===== src/rtl/tdm_demux_1_to_4_if.sv =====
// Bus bundle for the 1:4 TDM demultiplexer: serial input side plus the four
// recovered channels and alignment status.
interface tdm_demux_1_to_4_if #(
    parameter int WIDTH = 1
);
    logic [WIDTH-1:0] In;
    logic             InValid;
    logic             FrameSync;
    logic [WIDTH-1:0] Out0;
    logic [WIDTH-1:0] Out1;
    logic [WIDTH-1:0] Out2;
    logic [WIDTH-1:0] Out3;
    logic [1:0]       Sel;
    logic             Locked;
    logic             FrameValid;
    logic             SyncErr;

    modport master (
        output In, InValid, FrameSync,
        input  Out0, Out1, Out2, Out3, Sel, Locked, FrameValid, SyncErr
    );

    modport slave (
        input  In, InValid, FrameSync,
        output Out0, Out1, Out2, Out3, Sel, Locked, FrameValid, SyncErr
    );
endinterface


===== src/rtl/tdm_demux_1_to_4.sv =====
// Receive side of a 4-slot TDM link: hunts for the slot-0 marker, steers beats
// into per-slot shadows and publishes all four channels once per complete frame.
module tdm_demux_1_to_4 #(
    parameter int WIDTH = 1
) (
    input logic                Clk,
    input logic                ResetN,
    tdm_demux_1_to_4_if.slave  bus
);
    typedef enum logic {HUNT, LOCKED} state_t;

    state_t           state_p0, state_d;
    logic [1:0]       sel_p0, sel_d;
    logic [WIDTH-1:0] sh0_p0, sh1_p0, sh2_p0;
    logic [WIDTH-1:0] sh0_d, sh1_d, sh2_d;
    logic [WIDTH-1:0] out0_p1, out1_p1, out2_p1, out3_p1;
    logic [WIDTH-1:0] out0_d, out1_d, out2_d, out3_d;
    logic             vld_p1, vld_d;
    logic             err_p1, err_d;

    always_comb begin
        state_d = state_p0;
        sel_d   = sel_p0;
        sh0_d   = sh0_p0;
        sh1_d   = sh1_p0;
        sh2_d   = sh2_p0;
        out0_d  = out0_p1;
        out1_d  = out1_p1;
        out2_d  = out2_p1;
        out3_d  = out3_p1;
        vld_d   = 1'b0;
        err_d   = 1'b0;
        if (bus.InValid) begin
            unique case (state_p0)
                HUNT: begin
                    if (bus.FrameSync) begin
                        sh0_d   = bus.In;
                        sel_d   = 2'd1;
                        state_d = LOCKED;
                    end
                end
                LOCKED: begin
                    if (bus.FrameSync) begin
                        // A marker always restarts the frame; mid-frame it also flags an error.
                        sh0_d = bus.In;
                        sel_d = 2'd1;
                        err_d = (sel_p0 != 2'd0);
                    end else begin
                        unique case (sel_p0)
                            2'd0: begin
                                err_d   = 1'b1;
                                sel_d   = 2'd0;
                                state_d = HUNT;
                            end
                            2'd1: begin
                                sh1_d = bus.In;
                                sel_d = 2'd2;
                            end
                            2'd2: begin
                                sh2_d = bus.In;
                                sel_d = 2'd3;
                            end
                            2'd3: begin
                                out0_d = sh0_p0;
                                out1_d = sh1_p0;
                                out2_d = sh2_p0;
                                out3_d = bus.In;
                                vld_d  = 1'b1;
                                sel_d  = 2'd0;
                            end
                        endcase
                    end
                end
            endcase
        end
    end

    // Stage p0: alignment state and slot shadows; stage p1: published frame.
    always_ff @(posedge Clk) begin
        if (!ResetN) begin
            state_p0 <= HUNT;
            sel_p0   <= 2'd0;
            sh0_p0   <= '0;
            sh1_p0   <= '0;
            sh2_p0   <= '0;
            out0_p1  <= '0;
            out1_p1  <= '0;
            out2_p1  <= '0;
            out3_p1  <= '0;
            vld_p1   <= 1'b0;
            err_p1   <= 1'b0;
        end else begin
            state_p0 <= state_d;
            sel_p0   <= sel_d;
            sh0_p0   <= sh0_d;
            sh1_p0   <= sh1_d;
            sh2_p0   <= sh2_d;
            out0_p1  <= out0_d;
            out1_p1  <= out1_d;
            out2_p1  <= out2_d;
            out3_p1  <= out3_d;
            vld_p1   <= vld_d;
            err_p1   <= err_d;
        end
    end

    assign bus.Out0       = out0_p1;
    assign bus.Out1       = out1_p1;
    assign bus.Out2       = out2_p1;
    assign bus.Out3       = out3_p1;
    assign bus.Sel        = sel_p0;
    assign bus.Locked     = (state_p0 == LOCKED);
    assign bus.FrameValid = vld_p1;
    assign bus.SyncErr    = err_p1;
endmodule


===== src/flat_wrapper.sv =====
// flat-port wrapper written by rule: the top's interface ports become plain ports
module tdm_demux_1_to_4_flat 
#(
    parameter int WIDTH = 1
)
  (Clk, ResetN, bus_In, bus_InValid, bus_FrameSync, bus_Out0, bus_Out1, bus_Out2, bus_Out3, bus_Sel, bus_Locked, bus_FrameValid, bus_SyncErr);
  tdm_demux_1_to_4_if #(.WIDTH(WIDTH)) bus_i ();
  input logic Clk;
  input logic ResetN;
  input wire logic [$bits(bus_i.In)-1:0] bus_In;
  input wire logic [$bits(bus_i.InValid)-1:0] bus_InValid;
  input wire logic [$bits(bus_i.FrameSync)-1:0] bus_FrameSync;
  output wire logic [$bits(bus_i.Out0)-1:0] bus_Out0;
  output wire logic [$bits(bus_i.Out1)-1:0] bus_Out1;
  output wire logic [$bits(bus_i.Out2)-1:0] bus_Out2;
  output wire logic [$bits(bus_i.Out3)-1:0] bus_Out3;
  output wire logic [$bits(bus_i.Sel)-1:0] bus_Sel;
  output wire logic [$bits(bus_i.Locked)-1:0] bus_Locked;
  output wire logic [$bits(bus_i.FrameValid)-1:0] bus_FrameValid;
  output wire logic [$bits(bus_i.SyncErr)-1:0] bus_SyncErr;
  assign bus_i.In = bus_In;
  assign bus_i.InValid = bus_InValid;
  assign bus_i.FrameSync = bus_FrameSync;
  assign bus_Out0 = bus_i.Out0;
  assign bus_Out1 = bus_i.Out1;
  assign bus_Out2 = bus_i.Out2;
  assign bus_Out3 = bus_i.Out3;
  assign bus_Sel = bus_i.Sel;
  assign bus_Locked = bus_i.Locked;
  assign bus_FrameValid = bus_i.FrameValid;
  assign bus_SyncErr = bus_i.SyncErr;
  tdm_demux_1_to_4 #(.WIDTH(WIDTH)) u_core (.Clk(Clk), .ResetN(ResetN), .bus(bus_i));
endmodule

===== config.mk =====
export PLATFORM = ihp-sg13g2
export DESIGN_NAME = tdm_demux_1_to_4_flat
export DESIGN_NICKNAME = d
export VERILOG_FILES = /design/src/rtl/tdm_demux_1_to_4_if.sv /design/src/rtl/tdm_demux_1_to_4.sv /design/src/flat_wrapper.sv
export SDC_FILE = /design/constraint.sdc
export NUM_CORES = 1
export LEC_CHECK = 0
export BUFFER_PORTS_ARGS = -buffer_cell sg13g2_buf_2
export CAP_MARGIN = 20
export CORE_AREA = 24 24 87 90
export DETAILED_ROUTE_END_ITERATION = 12
export DIE_AREA = 0 0 111 114
export PLACE_DENSITY = 0.46
export SLEW_MARGIN = 20
export SYNTH_ARGS = -nofsm -noshare
export SYNTH_HDL_FRONTEND = slang
export SYNTH_SLANG_ARGS = --single-unit

===== constraint.sdc =====
create_clock -name Clk -period 0.9 [get_ports Clk]
set_input_delay 0.045 -clock Clk [delete_from_list [all_inputs] [get_ports Clk]]
set_output_delay 0.045 -clock Clk [all_outputs]
set_load 0.005 [all_outputs]

==> results of run 1 <==
## worst max-delay path, stage by stage (launching register included)
cell,delay [ns]
dfrbpq_1,0.20
nor2b_2,0.11
and4_2,0.24
mux2_1,0.17
## logic make-up after synthesis
group                     after synthesis  synth area share
muxes                                   6            0.1051
DFF                                    12            0.5674
xor gates and xnor gates                1           0.01401
other                                   1          0.007005
buffers and inverters                   4           0.03152
and+or+nand+nor                        25            0.2224
AOI/OAI and AO/OA                       6           0.05254
## area by class of cell
class | instances | share of cell area
sequential | 12 | 0.4629
tie | 12 | 0.06857
multi-input combinational | 38 | 0.3229
timing repair buffer | 17 | 0.1157
inverter | 2 | 0.008571
clock buffer | 3 | 0.02143
## cells in the mapped netlist
library cell,instances
a21oi_1,4
and4_1,1
xnor2_1,1
nor3_1,1
nand2_1,4
nor2b_1,1
and2_1,9
inv_1,2
nor2_1,1
nand4_1,1
buf_4,1
dfrbpq_1,12
nand2b_1,1
tiehi,1
nor2b_2,1
nor4_1,1
mux2_1,6
buf_1,1
o21ai_1,2
nand3_1,4
## routing by layer
layer	routed length, um	global-route usage	vias up
Metal2	964	0.05361	179
Metal4	0	0	0
Metal5	0	0	-
Metal3	852	0.03637	0
Metal1	-	-	243
## how the worst max path moves through the flow
| stage | startpoint | to | slack [ns] | cells past startpoint |
|---|---|---|---|---|
| 3_5_place_dp | u_core.bus.Sel[0] | u_core.bus.Out3 | 0.06 | 3 |
| 4_1_cts | u_core.bus.Sel[0] | u_core.bus.Out3 | 0.03 | 3 |
| 5_1_grt | u_core.bus.Sel[0] | u_core.bus.Out0 | 0.02 | 3 |
| 3_3_place_gp | u_core.bus.Sel[0] | u_core.bus.Out3 | 0.07 | 3 |
| 6_report | u_core.bus.Sel[0] | u_core.bus.Out3 | 0.06 | 3 |
| 2_1_floorplan | u_core.bus.Sel[0] | u_core.bus.Out3 | 0.01 | 4 |
## repair_timing
action                                  in CTS  in global routing
endpoints found under the setup margin       0                  3
hold buffers                                 0                  0
endpoints found under the hold margin        0                  0
gates resized for setup                      0                  1
## power breakdown
part / switching [mW] / total, mW / internal [mW]
clock: 0.105 / 0.172 / 0.0668
combinational: 0.0347 / 0.0552 / 0.0205
sequential: 0.00319 / 0.729 / 0.725
## stage by stage
stage / total power, mW / worst slack (ns) / instances / cell area, um2
2_1_floorplan: 0.7706 / 0.01198 / 66 / 1116
3_3_place_gp: 0.7970 / 0.07392 / 81 / 1241
3_5_place_dp: 0.7973 / 0.05635 / 81 / 1241
4_1_cts: 0.9643 / 0.03089 / 84 / 1268
5_1_grt: 0.9910 / 0.01531 / 84 / 1270
6_report: 0.9557 / 0.05858 / 84 / 1270
==> results.json, run 1 <==
{
  "grt_max_degree": 9,
  "min_to": "u_core.sh0_p0",
  "post-route-util": 0.3340,
  "routed_wl_um": 1816,
  "hpwlAfterDp_um": 1455,
  "port_buffers": 13,
  "grt_pass1_vias": 470,
  "cp_max_fo": 5,
  "chipWidth_um": 111,
  "reg2reg_slack_ns": 0.06,
  "drt_iter0_drc": 21,
  "fin_crit_sh": 0.9349,
  "grt_pass1_wl_um": 2858,
  "crit_required_ns": 0.95,
  "antenna_left": 0,
  "clk_pin_slew_ns": 0.07,
  "diodes": 0,
  "period_minus_slack_ns": 0.8414,
  "ios": 14,
  "syn_inst": 55,
  "synth-seq-cells": 12,
  "fill_cells": 263,
  "finClkSkew_ns": 0.006738,
  "final_nets": 91,
  "rsz0062_at_grt": "false",
  "r2r_cells": 3,
  "avgSynthCellArea_um2": 18.84,
  "clk_latency_ns": 0.17,
  "grt-ovfl-total": 0,
  "rows": 16,
  "drv_cap": 0,
  "leakage_nw": 161.0,
  "hold_depth": 3,
  "worst_pin_slew_ns": 0.1593,
  "layout_commonest_cell": "buf_2",
  "synth_cell_types": 20,
  "worst_slew_margin_rel": 0.9365,
  "yosysSeqAreaShare": 0.5674,
  "htreeDepth": 1,
  "final-seq-area_um2": 587.9,
  "die-height_um": 114,
  "critPathCaptureType": "flip-flop",
  "synth_top_area_share": 0.5674,
  "status": "complete, no violations",
  "multiInputGateArea_um2": 410.1,
  "max_freq_mhz": 1188,
  "hold_slack_ns": 0.06140,
  "final_cell_mix": "16 x buf_2, 12 x dfrbpq_1, 12 x tiehi",
  "critical_path_class": "flip-flop to flip-flop",
  "die_area_mm2": 0.01265,
  "synth_top_cell_by_area": "dfrbpq_1",
  "clk_path_buf_depth": 2,
  "worstPathArrival_ns": 0.90,
  "drc": 0,
  "reg2reg_to": "u_core.bus.Out3",
  "start_util": 0.2724,
  "cts_tree": "built",
  "clock_sinks": 12,
  "largest_register_ffs": 2,
  "cp-start-kind": "flip-flop",
  "pwr_density_cell_mw_per_mm2": 752.5,
  "syn_area_mm2": 0.001036,
  "peakVddDrop_v": 0.001384,
  "root_buffer": "buf_2",
  "drv_fanout": 0,
  "slew_viol_final": 0,
  "placeableCoreArea_mm2": 0.003803,
  "numCtsBuffers": 3,
  "wl_per_cell_um": 21.62,
  "grt_usage": 0.02194,
  "min_from": "bus_In",
  "nWellTaps": 0,
  "setup_viol": 0,
  "area_growth_pct": 22.59,
  "place_congestion": 0.4894,
  "r2r-start": "u_core.bus.Sel[0]",
  "cts_setup_buffers": 0,
  "tns_ns": 0,
  "drive_gt1_frac": 0.2143,
  "yosys-top-cells-area": "dfrbpq_1 57%, mux2_1 11%, and2_1 7.9%, a21oi_1 3.5%, nand3_1 3.5%",
  "antenna_found_initial": 0,
  "hold_class": "primary input to flip-flop",
  "yosys_warnings": 1,
  "finalHoldViolations": 0,
  "via_per_inst": 5.024,
  "firstDrtPassIters": 4,
  "num_vias": 422
}
No activity file was read; power rests on OpenSTA's default activity.
==> run 2, diff against run 1 <==
--- a/config.mk
+++ b/config.mk
@@ -10,6 +10,7 @@
 export CORE_AREA = 24 24 87 90
 export DETAILED_ROUTE_END_ITERATION = 12
 export DIE_AREA = 0 0 111 114
+export HOLD_SLACK_MARGIN = 0.08
 export PLACE_DENSITY = 0.46
 export SLEW_MARGIN = 20
 export SYNTH_ARGS = -nofsm -noshare
==> results.json, run 2 (synthesized netlist as in run 1, its figures left out) <==
{
  "status": "complete, no violations",
  "grt_pass1_vias": 469,
  "grt_pass1_wl_um": 2872,
  "period_minus_slack_ns": 0.8350,
  "reg2reg_slack_ns": 0.06,
  "clock_sinks": 12,
  "antenna_left": 0,
  "grt_use_metal2": 0.05399,
  "diodes": 0,
  "layout_setup_ws_ns": 0.06499,
  "min_to": "u_core.bus.Sel[0]",
  "fin_area_mm2": 0.001286,
  "grtUsagemetal3": 0.03637,
  "chipWidth_um": 111,
  "fill_cells": 261,
  "hold_class": "primary input to flip-flop",
  "gr-usage-metal4": 0,
  "grt_max_degree": 9,
  "max_freq_mhz": 1198,
  "start_util": 0.2724,
  "min_from": "ResetN",
  "place_congestion": 0.4894,
  "critPathCaptureType": "flip-flop",
  "drv_cap": 0,
  "finClkSkew_ns": 0.004781,
  "critical_path_class": "flip-flop to flip-flop",
  "firstDrtPassIters": 4,
  "hold_depth": 3,
  "htreeDepth": 1,
  "grt_busiest_layer": "Metal2",
  "drv_fanout": 0,
  "layout_commonest_cell": "buf_2",
  "ios": 14,
  "drive_gt1_frac": 0.2118,
  "rows": 16,
  "reg2reg_to": "u_core.bus.Out3",
  "placeableCoreArea_mm2": 0.003803,
  "die-height_um": 114,
  "peakVddDrop_v": 0.001387,
  "cts_tree": "built",
  "routed_wl_um": 1807,
  "rsz0062_at_grt": "false",
  "root_buffer": "buf_2",
  "dpl_cell_area_mm2": 0.001241,
  "setup_viol": 0,
  "numCtsBuffers": 3,
  "dpl_worst_slack_ns": 0.05635,
  "final_cell_mix": "16 x buf_2, 12 x dfrbpq_1, 12 x tiehi",
  "fin_crit_sh": 0.9278,
  "final_nets": 92,
  "slew_viol_final": 0,
  "worstPathArrival_ns": 0.89,
  "die_area_mm2": 0.01265,
  "drc": 0,
  "via_per_inst": 4.976,
  "clk_path_buf_depth": 2,
  "leakage_nw": 160.6,
  "clk_pin_slew_ns": 0.07,
  "area_growth_pct": 24.17,
  "pwr_density_cell_mw_per_mm2": 743.0,
  "antenna_found_initial": 0,
  "cts_setup_buffers": 0,
  "port_buffers": 13,
  "grt_usage": 0.02202,
  "cp-start-kind": "flip-flop",
  "worst_slew_margin_rel": 0.9358,
  "wl_per_cell_um": 21.26,
  "grt-ovfl-total": 0,
  "finalHoldViolations": 0,
  "tns_ns": 0,
  "r2r-start": "u_core.bus.Sel[0]",
  "nWellTaps": 0,
  "hpwlAfterDp_um": 1455,
  "r2r_cells": 3,
  "largest_register_ffs": 2,
  "cp_max_fo": 5,
  "drt_iter0_drc": 14,
  "clk_latency_ns": 0.17,
  "worst_pin_slew_ns": 0.1609,
  "crit_required_ns": 0.96,
  "num_vias": 423
}
-- run 2: cell types whose count changed in the layout (fill, tap and decap cells not counted) --
cell           before  now
dlygate4sd3_1       0    1
-- run 2: per-layer routing --
layer	share of wire	routed length (um)
Metal4	0	0
Metal5	0	0
Metal3	0.47	843
Metal2	0.53	963
-- run 2: how the worst max path moves through the flow --
stage	depth (start not counted)	end	startpoint
detailed placement	3	u_core.bus.Out3	u_core.bus.Sel[0]
floorplan	4	u_core.bus.Out3	u_core.bus.Sel[0]
global route	3	u_core.bus.Out0	u_core.bus.Sel[0]
finish	3	u_core.bus.Out3	u_core.bus.Sel[0]
global placement	3	u_core.bus.Out3	u_core.bus.Sel[0]
CTS	3	u_core.bus.Out3	u_core.bus.Sel[0]
-- run 2: critical path, stage by stage (launching register included) --
cell and delay (ns):
dfrbpq_1 0.20, nor2b_2 0.11, and4_2 0.24, mux2_1 0.17
-- run 2: report_power, final --
| part | internal, mW | total (mW) | switching (mW) |
|---|---|---|---|
| logic | 0.0228 | 0.0569 | 0.0342 |
| registers | 0.726 | 0.729 | 0.00325 |
| clock network | 0.0667 | 0.170 | 0.103 |
| total | 0.815 | 0.956 | 0.141 |
-- run 2: through the flow --
stage          std cells  utilization  hold WS [ns]  power, mW
2_1_floorplan         66            -        0.1501     0.7706
3_3_place_gp          81       0.3263        0.2415     0.7970
3_5_place_dp          81       0.3263        0.2422     0.7973
4_1_cts               85       0.3378       0.08250     0.9669
5_1_grt               85       0.3383       0.08745     0.9936
6_report              85       0.3383       0.08841     0.9558
-- run 2: area by class of cell --
class	count	area, um2	area share
flip-flops and latches	12	587.9	0.4570
clock buffers	3	27.22	0.02116
tie cells	12	87.09	0.06770
repair buffers	18	163.3	0.1269
inverters	2	10.89	0.008463
multi-input cells	38	410.1	0.3188
-- run 2: what timing repair did --
action / in CTS / in global routing
hold buffers: 1 / 0
endpoints found under the setup margin: 0 / 3
gates resized for setup: 0 / 1
hold endpoints to repair: 1 / 0
